### src/rtl/lc3b_control.sv
// lc3b_types: shared opcode and ALU operation encodings for the LC-3b datapath.
//
// lc3b_control: multicycle Moore control FSM for the LC-3b datapath. It sequences
// fetch, decode and execute for ADD, AND, NOT, BR, JMP, LDR and STR, and owns the
// handshake with the single-ported memory.
//
// Ports
//   i_clk              system clock, rising edge
//   i_reset            asynchronous active-high reset; holds FETCH1 and gates all outputs to 0
//   i_opcode           IR[15:12], sampled in DECODE and CALC_ADDR only
//   i_branch_enable    nzp comparator result, sampled in BR only
//   i_mem_resp         one-cycle memory completion pulse
//   o_load_*           register load enables (PC, IR, regfile, MAR, MDR, CC)
//   o_pcmux_sel        00 PC+2, 01 PC+offset9, 10 BaseR
//   o_storemux_sel     0 SR1 = IR[8:6], 1 SR1 = IR[11:9]
//   o_alumux_sel       0 SR2, 1 sext(offset6)<<1
//   o_regfilemux_sel   0 ALU out, 1 MDR
//   o_marmux_sel       0 ALU out, 1 PC
//   o_mdrmux_sel       0 ALU out, 1 mem_rdata
//   o_aluop            ALU operation
//   o_mem_read/write   memory strobes, held through wait cycles
//   o_mem_byte_enable  2'b11 outside reset (word accesses only)

package lc3b_types;

    typedef logic [3:0] lc3b_opcode;
    typedef logic [2:0] lc3b_aluop;

    localparam lc3b_opcode OpBr  = 4'b0000;
    localparam lc3b_opcode OpAdd = 4'b0001;
    localparam lc3b_opcode OpAnd = 4'b0101;
    localparam lc3b_opcode OpLdr = 4'b0110;
    localparam lc3b_opcode OpStr = 4'b0111;
    localparam lc3b_opcode OpNot = 4'b1001;
    localparam lc3b_opcode OpJmp = 4'b1100;

    localparam lc3b_aluop AluAdd  = 3'b000;
    localparam lc3b_aluop AluAnd  = 3'b001;
    localparam lc3b_aluop AluNot  = 3'b010;
    localparam lc3b_aluop AluPass = 3'b011;

endpackage

module lc3b_control
    import lc3b_types::*;
(
    input  logic       i_clk,
    input  logic       i_reset,
    input  logic [3:0] i_opcode,
    input  logic       i_branch_enable,
    input  logic       i_mem_resp,
    output logic       o_load_pc,
    output logic       o_load_ir,
    output logic       o_load_regfile,
    output logic       o_load_mar,
    output logic       o_load_mdr,
    output logic       o_load_cc,
    output logic [1:0] o_pcmux_sel,
    output logic       o_storemux_sel,
    output logic       o_alumux_sel,
    output logic       o_regfilemux_sel,
    output logic       o_marmux_sel,
    output logic       o_mdrmux_sel,
    output logic [2:0] o_aluop,
    output logic       o_mem_read,
    output logic       o_mem_write,
    output logic [1:0] o_mem_byte_enable
);

    typedef enum logic [3:0] {
        StFetch1   = 4'd0,
        StFetch2   = 4'd1,
        StFetch3   = 4'd2,
        StDecode   = 4'd3,
        StAdd      = 4'd4,
        StAnd      = 4'd5,
        StNot      = 4'd6,
        StBr       = 4'd7,
        StBrTaken  = 4'd8,
        StJmp      = 4'd9,
        StCalcAddr = 4'd10,
        StLdr1     = 4'd11,
        StLdr2     = 4'd12,
        StStr1     = 4'd13,
        StStr2     = 4'd14
    } state_e;

    state_e r_state;

    // State register and transition logic. Memory-wait states hold until i_mem_resp;
    // a response arriving in any other state has no effect.
    always_ff @(posedge i_clk or posedge i_reset) begin
        if (i_reset) begin
            r_state <= StFetch1;
        end else begin
            case (r_state)
                StFetch1: r_state <= StFetch2;
                StFetch2: if (i_mem_resp) r_state <= StFetch3;
                StFetch3: r_state <= StDecode;
                StDecode: begin
                    case (i_opcode)
                        OpAdd:        r_state <= StAdd;
                        OpAnd:        r_state <= StAnd;
                        OpNot:        r_state <= StNot;
                        OpBr:         r_state <= StBr;
                        OpJmp:        r_state <= StJmp;
                        OpLdr, OpStr: r_state <= StCalcAddr;
                        default:      r_state <= StFetch1;  // unimplemented opcode: NOP
                    endcase
                end
                StAdd, StAnd, StNot: r_state <= StFetch1;
                StBr:       r_state <= i_branch_enable ? StBrTaken : StFetch1;
                StBrTaken:  r_state <= StFetch1;
                StJmp:      r_state <= StFetch1;
                StCalcAddr: begin
                    case (i_opcode)
                        OpLdr:   r_state <= StLdr1;
                        OpStr:   r_state <= StStr1;
                        default: r_state <= StFetch1;
                    endcase
                end
                StLdr1: if (i_mem_resp) r_state <= StLdr2;
                StLdr2: r_state <= StFetch1;
                StStr1: r_state <= StStr2;
                StStr2: if (i_mem_resp) r_state <= StFetch1;
                default: r_state <= StFetch1;  // unused encoding recovers to fetch
            endcase
        end
    end

    // Moore output decode. Reset gates everything combinationally so strobes drop
    // in the same cycle a mid-access reset is asserted.
    always_comb begin
        o_load_pc         = 1'b0;
        o_load_ir         = 1'b0;
        o_load_regfile    = 1'b0;
        o_load_mar        = 1'b0;
        o_load_mdr        = 1'b0;
        o_load_cc         = 1'b0;
        o_pcmux_sel       = 2'b00;
        o_storemux_sel    = 1'b0;
        o_alumux_sel      = 1'b0;
        o_regfilemux_sel  = 1'b0;
        o_marmux_sel      = 1'b0;
        o_mdrmux_sel      = 1'b0;
        o_aluop           = AluAdd;
        o_mem_read        = 1'b0;
        o_mem_write       = 1'b0;
        o_mem_byte_enable = 2'b11;

        case (r_state)
            StFetch1: begin
                o_marmux_sel = 1'b1;
                o_load_mar   = 1'b1;
                o_load_pc    = 1'b1;
            end
            StFetch2, StLdr1: begin
                o_mem_read   = 1'b1;
                o_mdrmux_sel = 1'b1;
                o_load_mdr   = 1'b1;
            end
            StFetch3: o_load_ir = 1'b1;
            StAdd: begin
                o_load_regfile = 1'b1;
                o_load_cc      = 1'b1;
            end
            StAnd: begin
                o_aluop        = AluAnd;
                o_load_regfile = 1'b1;
                o_load_cc      = 1'b1;
            end
            StNot: begin
                o_aluop        = AluNot;
                o_load_regfile = 1'b1;
                o_load_cc      = 1'b1;
            end
            StBrTaken: begin
                o_pcmux_sel = 2'b01;
                o_load_pc   = 1'b1;
            end
            StJmp: begin
                o_pcmux_sel = 2'b10;
                o_load_pc   = 1'b1;
            end
            StCalcAddr: begin
                o_alumux_sel = 1'b1;
                o_load_mar   = 1'b1;
            end
            StLdr2: begin
                o_regfilemux_sel = 1'b1;
                o_load_regfile   = 1'b1;
                o_load_cc        = 1'b1;
            end
            StStr1: begin
                o_storemux_sel = 1'b1;
                o_aluop        = AluPass;
                o_load_mdr     = 1'b1;
            end
            StStr2: o_mem_write = 1'b1;
            default: ;
        endcase

        if (i_reset) begin
            o_load_pc         = 1'b0;
            o_load_ir         = 1'b0;
            o_load_regfile    = 1'b0;
            o_load_mar        = 1'b0;
            o_load_mdr        = 1'b0;
            o_load_cc         = 1'b0;
            o_pcmux_sel       = 2'b00;
            o_storemux_sel    = 1'b0;
            o_alumux_sel      = 1'b0;
            o_regfilemux_sel  = 1'b0;
            o_marmux_sel      = 1'b0;
            o_mdrmux_sel      = 1'b0;
            o_aluop           = 3'b000;
            o_mem_read        = 1'b0;
            o_mem_write       = 1'b0;
            o_mem_byte_enable = 2'b00;
        end
    end

endmodule
### config.mk
export PLATFORM = ihp-sg13g2
export DESIGN_NAME = lc3b_control
export DESIGN_NICKNAME = d
export VERILOG_FILES = /design/src/rtl/lc3b_control.sv
export SDC_FILE = /design/constraint.sdc
export NUM_CORES = 1
export LEC_CHECK = 0
export BUFFER_PORTS_ARGS = -buffer_cell sg13g2_buf_4
export CORE_AREA = 20 20 83 86
export CTS_CLUSTER_DIAMETER = 30
export DETAILED_ROUTE_END_ITERATION = 7
export DIE_AREA = 0 0 103 106
export PLACE_DENSITY_LB_ADDON = 0.1
export SETUP_SLACK_MARGIN = 0.4
export SKIP_LAST_GASP = 1
export SLEW_MARGIN = 10
export SYNTH_ARGS = -nofsm -noshare
export SYNTH_HDL_FRONTEND = slang
export SYNTH_SLANG_ARGS = --single-unit
### constraint.sdc
create_clock -name i_clk -period 1.1 [get_ports i_clk]
set_input_delay 0.33 -clock i_clk [delete_from_list [all_inputs] [get_ports i_clk]]
set_output_delay 0.33 -clock i_clk [all_outputs]
set_load 0.005 [all_outputs]
==> results.txt, run 1 <==
- Hold Path Depth: 2
- After detailed routing, the number of vias per cell comes to 5.547.
- DRC violation total after the first TritonRoute iteration: 32
- Commonest register cell after synthesis: dfrbpq_1
* Least setup slack across all paths after layout: -0.06785 ns
- Cts bufs inserted: 3
* Area used by multi-input combinational logic: 909.0 sq um
- Number of global-route vias before repair: 864
- Uppermost routed layer: Metal4
- Dividing the final minimum period by the clock period gives 106.2%.
* Reg2reg setup slack: approximately 0.010 ns
* Biggest register: r_state
- Sequential area share after synthesis: 17.23%
* Core area: ~0.0038 sq mm
* RSZ-0062 raised after global routing: true
- Source-to-sink clock delay at the later pin of the worst-skew pair: 0.14 ns
* Worst slew margin relative to its limit: roughly nine tenths
* Global router's overall resource usage: under 10%
* Result of the run: finished with violations
* Crit path launch type: primary input
* Total Metal4 wirelength after detailed routing: between 100 and 150 um
- Worst path required time: roughly 0.77 ns
- Dividing the detail-routed wire length by the instance count gives 21.25 um.
- DRC: 0
* Total detailed-routing wirelength: 3421 um
- The worst setup path is captured at a primary output.
- The die is about 100 um wide.
- TritonCTS clock tree: built
* Area of the mapped netlist: 0.001138 sq mm
- The die is 106 um tall.
- Core occupancy in the finished layout: 58.80%
- 28 I/O pins were placed.
* Clock Tree Root: buf_2
* Final number of setup-violating endpoints: 16
* CP max FO: 2
- The routed layout has 893 vias.
- Total power after layout: 1.525 mW
- Placement Rows: 16
- The post-route netlist has 47.83% of its cells at a drive strength greater than 1.
- Leaving out fill and tap cells, the most frequent cells in the layout are 22 x buf_1, 18 x buf_4, 14 x buf_8.
- Summing all non-filler instances in the final layout gives an area of 0.002219 sq mm.
- Routed wl Metal3: 1538 um
* Max Clock Skew: 0.004101 ns
* Initial core utilization: 30.14%
* Data arrival, critical path: about 0.84 ns
* Power density normalized to cell area: about 700 mW/mm^2
* Count of state elements after synthesis: 4
- Max-cap violations in this run came to 0.
* Synthesized Nets: 110
- In the final layout, the registers with the most flip-flops are r_state x4.
- Entering global routing, the biggest net connects 9 pins.
* Most frequent standard cell in the layout excluding fill and tap cells: buf_1
- For this run, the number of Yosys warnings is 1.
* Post-detailed-placement half-perimeter wirelength: 2647 um
- Quantity of hold-fixing buffers added after cts: 0
- Antenna violations before repair: 0
- The first global-routing pass estimated around 5300 um of wire.
* Avg Inst Size Synth: around 11 sq um
* H-tree depth: 1
- Hold Crit Class: flop to flop
* Final hold violations: 0
- Number of nets with antenna violations after detailed routing: 0
- The final count of pins violating max slew was 0.
- Summing all flip-flop and latch instances after layout gives 203.2 sq um.
* Metal2 Wirelength: 1740 um
- Cells after synthesis: 102
- First drt pass iteration count: 4
* Worst-case reg-to-reg path depth: 7
- OpenSTA, run right after detailed placement, puts the worst setup slack at -0.1242 ns.
- Clock sink total: 4
* Clock period minus final worst setup slack: 1.168 ns
- Final RePlAce weighted congestion: 0.5116
- The net count of the finished layout is 171.
* Die footprint: roughly 0.011 sq mm
* Number of fill cells: 215
* Tap cell count: 0
- Classification of the worst setup path: primary input to primary output
- Based on the critical path, the design can be clocked at up to about 0.86 GHz.
* Library cells used by synthesis: 28
- Antenna Diode Count: 0
* Total overflow reported by the global router: 0
- Leak Pwr: 121.4 nW
- Flip-flop count of the largest register, all copies and words added: 4
* Worst Tran Pin Value: 0.2439 ns
* Max-fanout violation count: 0
- In this run the deepest clock path goes through 2 buffers.
* Total of buffers placed on input and output ports: 26
- Maximum vdd ir drop: 0.004301 V
- The checks that failed: negative setup slack.
- Placed cell area: 0.001735 sq mm
* Clock-pin slew on the worst setup and hold paths: ~0.03 ns
- Relative to the synthesized area, the layout overhead comes to 95.06%.
## report_power, final
part | internal, mW | switching [mW]
Sequential | 0.284 | 0.0428
Clock | 0.0531 | 0.0356
Combinational | 0.627 | 0.483
Total | 0.963 | 0.561
## critical path: stages
cell and delay [ns]:
buf_16 0.06, buf_4 0.08, buf_8 0.07, nor4_2 0.16, buf_4 0.14
## cell families (layout without fill, tap and decap cells)
logic type                count (synthesis)  count (layout)  share of synthesized area, %
buffers and inverters                    16              75                         12.60
xor gates and xnor gates                  3               3                         3.828
and+or+nand+nor                          56              56                         46.42
other                                     1               1                        0.6380
AOI/OAI and AO/OA                        22              22                         19.29
DFF                                       4               4                         17.23
## final timing paths
| path | startpoint | end |
|---|---|---|
| worst max-delay path | i_reset | o_load_ir |
| worst min-delay path | r_state[3] | r_state[2] |
| worst max register to register | r_state[1] | r_state[2] |
| worst min register to register | r_state[3] | r_state[2] |
| max in group asynchronous | i_reset | r_state[1] |
| min in group asynchronous | i_reset | r_state[0] |
## layer usage
layer	vias to the layer above	global-route usage [%]
Metal4	0	0
Metal5	-	0
Metal1	470	-
Metal2	405	11.31
Metal3	18	6.649
## per-stage QoR
| stage | hold slack, ns | cells | setup TNS (ns) |
|---|---|---|---|
| after floorplan | 0.4192 | 102 | 0 |
| after global placement | 0.4178 | 149 | -1.073 |
| after detailed placement | 0.4029 | 149 | -1.119 |
| after CTS | 0.3734 | 159 | -0.8157 |
| after global routing | 0.4563 | 161 | -1.473 |
| final | 0.4408 | 161 | -0.6710 |
## cell usage after synthesis (all sizes together), types with 4 or more instances
cell type | count | area share, %
a22oi | 4 | 3.8
nor2b | 5 | 4.0
or2 | 4 | 3.3
a21oi | 9 | 7.2
nand2b | 6 | 5.7
nor4 | 8 | 7.7
nor2 | 13 | 8.3
inv | 5 | 2.4
buf | 11 | 10
dfrbpq | 4 | 17
nor3 | 7 | 6.9
nand2 | 7 | 4.5
o21ai | 6 | 4.8
## cell type report
type                    count  share of cell area (%)
clock buffers               3                   1.226
inverters                   5                   2.617
multi-input cells          81                   40.96
flip-flops and latches      4                   9.158
tie cells                   1                  0.3271
repair buffers             67                   45.71
## what timing repair did
item / CTS / global route
setup buffers: 7 / 2
pin swaps: 10 / 8
resized for setup: 29 / 24
endpoints found under the setup margin: 27 / 25
(Power assumes the default switching activity.)
==> inputs of run 2 (changes only) <==
- SETUP_SLACK_MARGIN: 0.4 -> default
==> results.txt, run 2 (synthesized netlist as in run 1, its figures left out) <==
- The endpoint identified for the worst register-to-register timing path is r_state[2].
- Routed wl Metal3: 1585 um
* Chip Width: 103 um
* Number of fill cells: 226
- r_state holds more flip-flops than any other register.
* Antenna Diode Count: 0
- The initial utilization of the core area, before any placement, comes to 30.14%.
- Power density normalized to cell area: just over 700 mW/mm^2
- Antenna violations before repair: 0
* Leak Pwr: 120.7 nW
* Least setup slack across all paths after layout: -0.06571 ns
* Post-DR wirelength/cell: 19.66 um
- After detailed routing, the Metal4 layer carries roughly 19 um of wire.
- H-tree depth: 1
* TritonCTS clock tree: built
- The worst hold path begins at r_state[0].
- The checks that failed: negative setup slack.
* Die height: between 100 and 150 um
- In this run the remaining antenna-violating nets after routing total 0.
- Crit path launch type: primary input
- Max Clock Skew: 0.0005326 ns
- The worst setup path is of the primary input to primary output kind.
* Worst path cell trace: buf_16 > inv_8 > nand2_2 > buf_2 > nor3_2 > or2_1 > buf_8
- Worst-case reg-to-reg path depth: 7
- Metal2 Wirelength: around 1700 um
- Max Freq: 0.8578 GHz
- Hold Path Depth: 2
- Clock-pin slew on the worst setup and hold paths: 0.03 ns
* Layout overhead on the synthesized area: 88.20%
- Reg2reg setup slack: 0.03 ns
* Critical path endpoint category: primary output
* DRC violation total after the first TritonRoute iteration: 47
* Critical path's largest stage delay: 0.11 ns
- Source-to-sink clock delay at the later pin of the worst-skew pair: ~0.13 ns
- In this run, the clock network consumes between 5 and 6% of the power.
- Data arrival, critical path: around 0.84 ns
* Total of buffers placed on input and output ports: 26
- Switch share: 37.73%
- After layout, the design draws a total of around 1.5 mW.
- Result of the run: finished with violations
* Number of max-slew violations in the final report: 0
* Sequential cell fraction of total power: 22.5%
* Cts bufs inserted: 3
- The die covers roughly 0.011 sq mm.
- Worst-case clock buffer depth: 2
* Number of global-route vias before repair: 902
- In the routed design, unresolved DRC markers number 0.
- Measured against its own limit, the worst slew margin works out to about 91%.
- At the end of routability-driven placement, the weighted congestion stood at 0.5150.
- CP max FO: 3
- Counting every sink on the clock net gives 4.
- The internal portion of the total power is 946.2 uW.
- Final design area excluding fillers: 0.002141 sq mm
* Core area: 0.003774 sq mm
- Num ports: 28
- The library cells used most frequently in the layout, excluding fill and tap cells, are 31 x buf_1, 17 x buf_2, 17 x buf_4.
- Max-fanout violation count: 0
- Standard cell with the maximum stage delay on the critical path: or2_1
- Beginning of the worst register-to-register path: r_state[2]
* Total overflow reported by the global router: 0
- Maximum vdd ir drop: 0.003827 V
- The design received a total of 0 well taps at floorplan.
- Row generation in the floorplan step produced 16 rows.
- Placed cell area: 0.001684 sq mm
- First-pass GRT wire length: 5248 um
- The largest registers in the layout are r_state x4.
* Global router's overall resource usage: under 10%
* Mean number of vias per cell: roughly 5.4
* Fin Setup TNS: -0.4771 ns
- RSZ-0062 raised after global routing: true
- The share of total power dissipated in combinational logic is between 70% and 80%.
- Count of nets after finishing: 180
- Total detailed-routing wirelength: 3342 um
- The analysis attributes to net switching a power of about 570 uW.
- Routed via count: 917
- Leaving out fill and tap cells, the most frequent cell in the layout is buf_1.
- CTS placed an instance of buf_2 at the clock tree root.
- Worst path required time: between 0.7 and 0.8 ns
* Worst Tran Pin Value: about 0.22 ns
- Clock period minus final worst setup slack: roughly 1.2 ns
* First drt pass iteration count: 4
* Largest net degree at the start of global routing: 9
- Hold Crit Class: flop to flop
- The number of hold-slack violations in the final timing report was 0.
- The worst hold path terminates at r_state[3].
- Proportion of layout cells with a drive suffix above 1: 46.47%
- The wire-length estimate of the detail-placed layout is 2615 um.
- Setup violations remaining at the end of the flow were counted as 14.
* Maxcap violations: 0
- Flip-flop count of the largest register, all copies and words added: 4
* Share of the cycle needed by the critical path after routing: 106.0%
[run 2: worst max-delay path by stage]
stage | end | depth (start not counted) | startpoint | slack (ns)
floorplan | o_load_mar | 4 | i_reset | 0.02
global placement | o_load_mdr | 6 | i_reset | -0.08
detailed placement | o_load_mdr | 6 | i_reset | -0.11
CTS | o_load_mar | 4 | r_state[3] | -0.05
global route | o_load_ir | 4 | r_state[3] | -0.1
finish | o_load_mdr | 7 | i_reset | -0.07
[run 2: area by class of cell]
class	instances	area (sq um)	area share [%]
sequential	4	203.2	9.492
timing repair buffer	76	950.7	44.41
inverter	5	43.55	2.034
tie	1	7.258	0.3390
clock buffer	3	27.22	1.271
multi-input combinational	81	909.0	42.46
[run 2: worst max-delay path: cells and delay by family]
family / cells / cell delay (ns)
simple gates: 3 / 0.26
buf+inv: 4 / 0.24
[run 2: metal layers]
metal	GRT usage, %	share of wire, %	up-vias
Metal1	-	-	486
Metal4	0	0.57	0
Metal5	0	0	-
Metal2	10.30	52	423
Metal3	6.847	47	8
[run 2: metrics by stage]
step / hold WS (ns) / cells / util [%] / setup WS [ns]
after floorplan: 0.4328 / 102 / - / 0.01985
after global placement: 0.4019 / 151 / 44.62 / -0.08393
after detailed placement: 0.4006 / 151 / 44.62 / -0.1150
after CTS: 0.4440 / 162 / 51.11 / -0.05261
after global routing: 0.4557 / 170 / 56.73 / -0.09772
final: 0.4430 / 170 / 56.73 / -0.06571
[run 2: what timing repair did]
action                     in CTS  in global routing
hold buffers                    0                  0
setup endpoints to repair      18                 20
gates cloned                    0                  0
resized for setup              31                 22
setup buffers                   8                  8
pin swaps                       6                 10
[run 2: power by group through the flow]
stage          registers [mW]  logic, mW  clock network, mW
6_report                0.341       1.09             0.0867
5_1_grt                 0.347       1.18             0.0972
4_1_cts                 0.341      0.933             0.0897
3_5_place_dp            0.332      0.792                  0
3_3_place_gp            0.333      0.790                  0
2_1_floorplan           0.287      0.508                  0
==> inputs of run 3 (changes only) <==
- BUFFER_PORTS_ARGS: -buffer_cell sg13g2_buf_4 -> -buffer_cell sg13g2_buf_2
==> results.txt, run 3 (synthesized netlist as in run 1, its figures left out) <==
* Result of the run: finished with violations
- The checks that failed: negative setup slack.
- P_sw: 594.2 uW
* Number of max-slew violations in the final report: 0
- Cell internal power was estimated by the tool at 860.8 uW.
- Data on the critical path arrives at its endpoint at between 0.8 and 0.9 ns.
- Post-detailed-placement half-perimeter wirelength: 2665 um
- The largest single stage delay on the critical path is 0.20 ns.
- Core area: around 0.0038 sq mm
* Worst slew margin relative to its limit: approximately nine tenths
- The register with the most flip-flops in the layout has 4 of them.
* Crit path launch type: flop
- H-tree depth: 1
- Data on the critical path is required at its endpoint by approximately 0.77 ns.
- Num ports: 28
- Of the total power, the share spent switching nets is 40.83%.
- Between clock sinks in the finished design, the worst skew comes to 0.0005155 ns.
* Quantity of hold-fixing buffers added after cts: 0
* Total detailed-routing wirelength: ~3800 um
- STA classifies the critical path endpoint as a primary output.
- Global routing finished with a remaining overflow of 0.
- Summing all placed instances gives a cell area of 0.001562 sq mm.
* RSZ-0062 raised after global routing: true
- Tap cell count: 0
- Pre-CTS WS: -0.08061 ns
* Final number of setup-violating endpoints: 16
- First drt pass iteration count: 4
- Antenna violations before repair: 0
* Total of buffers placed on input and output ports: 26
- In this run the power density over the cells is 737.1 mW/mm^2.
* Sequential cell fraction of total power: a little under a quarter
- The tool flagged a number of max-cap violations equal to 0.
* Logic gate share of total power: 71.0%
- Total power after layout: around 1.5 mW
- Least setup slack across all paths after layout: -0.1235 ns
- Clock-pin slew was measured on the worst setup and hold paths at about 0.030 ns.
- DRC violation total after the first TritonRoute iteration: 75
- The largest registers in the layout are r_state x4.
- Classification of the worst setup path: flop to primary output
- The cell sitting at the root of the clock tree is a buf_2.
- After detailed routing, the number of vias per cell comes to 5.218.
* Number of nets with antenna violations after detailed routing: 0
- Die footprint: around 0.011 sq mm
- DRC: 0
- The library cell used most frequently in the layout, excluding fill and tap cells, is buf_1.
- Placement Rows: 16
- Final design area excluding fillers: 0.001974 sq mm
* Routed via count: 934
- Source-to-sink clock delay at the later pin of the worst-skew pair: 0.13 ns
- The library cells used most frequently in the layout, excluding fill and tap cells, are 48 x buf_1, 34 x buf_2, 9 x nor2_1, 9 x a21oi_1, 6 x o21ai_1.
- Worst-case clock buffer depth: 2
- Static timing analysis puts the maximum clock frequency at 0.8173 GHz.
- Layout overhead on the synthesized area: 73.52%
- The analysis attributes to cell leakage a power of 120.7 nW.
* Post-DR wirelength/cell: 21.32 um
* Hold Crit Class: flop to flop
* Final RePlAce weighted congestion: 0.5116
- For this run, the post-layout net count is 189.
* CP max FO: 8
* Largest net degree at the start of global routing: 9
- Biggest register: r_state
- Proportion of layout cells with a drive suffix above 1: 38.55%
* Standard cell with the maximum stage delay on the critical path: dfrbpq_2
* Max-fanout violation count: 0
- Number of global-route vias before repair: 978
* TritonCTS clock tree: built
- Maximum vdd ir drop: 0.004155 V
- Share of the cycle needed by the critical path after routing: 111.2%
- Measured along the y axis, the die boundary spans 106 um.
- The number of hold-slack violations in the final timing report came to 0.
* Final instance count without filler cells: 179
* Clock period minus final worst setup slack: 1.224 ns
- Worst Tran Pin Value: 0.2196 ns
- The clock network accounts for 6.0% of the total power.
- For this configuration, the core starts out at a cell density of 30.14%.
* Worst path cell trace: buf_8 > nand3_1 > nor2_1 > or2_1 > buf_2
- Clock tree synthesis found a total of 4 sinks.
- Global router's overall resource usage: 4.595%
* Cts bufs inserted: 3
* First-pass GRT wire length: 5810 um
- Antenna Diode Count: 0
- Measured along the x axis, the die boundary spans 103 um.
- Including well taps, the total number of placed cells is 154.
## run 3: cell types whose count changed in the layout (fill, tap and decap cells not counted), sizes merged
cell,delta
buf,+9
## run 3: power groups by stage
stage,registers (mW),clock network (mW),logic (mW)
6_report,0.335,0.0867,1.03
5_1_grt,0.340,0.0984,1.13
4_1_cts,0.333,0.0902,0.880
3_5_place_dp,0.336,0,0.721
3_3_place_gp,0.336,0,0.716
2_1_floorplan,0.287,0,0.508
## run 3: per-stage QoR
stage          hold WS, ns  util (%)  TNS, ns
3_3_place_gp        0.4040     41.39  -0.4465
5_1_grt             0.4941     52.31   -1.423
4_1_cts             0.4569     47.26  -0.3596
2_1_floorplan       0.4328         -        0
6_report            0.4702     52.31  -0.5641
3_5_place_dp        0.4106     41.39  -0.5610
## run 3: path summary, 6_finish.rpt
check                           start          to  slack (ns)  cells past startpoint
max in group asynchronous     i_reset  r_state[0]        0.49                      4
min reg2reg                r_state[2]  r_state[0]        0.47                      3
min                        r_state[2]  r_state[0]        0.47                      3
max reg2reg                r_state[3]  r_state[2]       -0.06                      9
max                        r_state[3]  o_load_mar       -0.12                      5
min in group asynchronous     i_reset  r_state[2]        0.59                      4
## run 3: worst max-delay path, delay by kind of cell (launching register included)
family	cells	cell delay, ns
buffers and inverters	2	0.17
flip-flops	1	0.20
AND/OR/NAND/NOR	3	0.38
## run 3: repair_timing
action | 4_1_cts | 5_1_grt
pin swaps | 10 | 8
cloned | 0 | 0
setup buffers | 13 | 9
endpoints found under the setup margin | 17 | 21
resized for setup | 22 | 14
## run 3: layout make-up
| type | count | area [sq um] |
|---|---|---|
| Multi-Input combinational cell | 81 | 899.9 |
| Inverter | 5 | 43.55 |
| Fill cell | 250 | 1800 |
| Tie cell | 1 | 7.258 |
| Timing Repair Buffer | 85 | 792.9 |
| Clock buffer | 3 | 27.22 |
| Sequential cell | 4 | 203.2 |
## run 3: metal layers
layer / GRT usage [%] / share of wire, % / up-vias / routed length (um)
Metal1: - / - / 505 / -
Metal2: 11.26 / 55 / 421 / 2089
Metal3: 7.637 / 45 / 8 / 1705
Metal4: 0 / 0.58 / 0 / 22
Metal5: 0 / 0 / - / 0
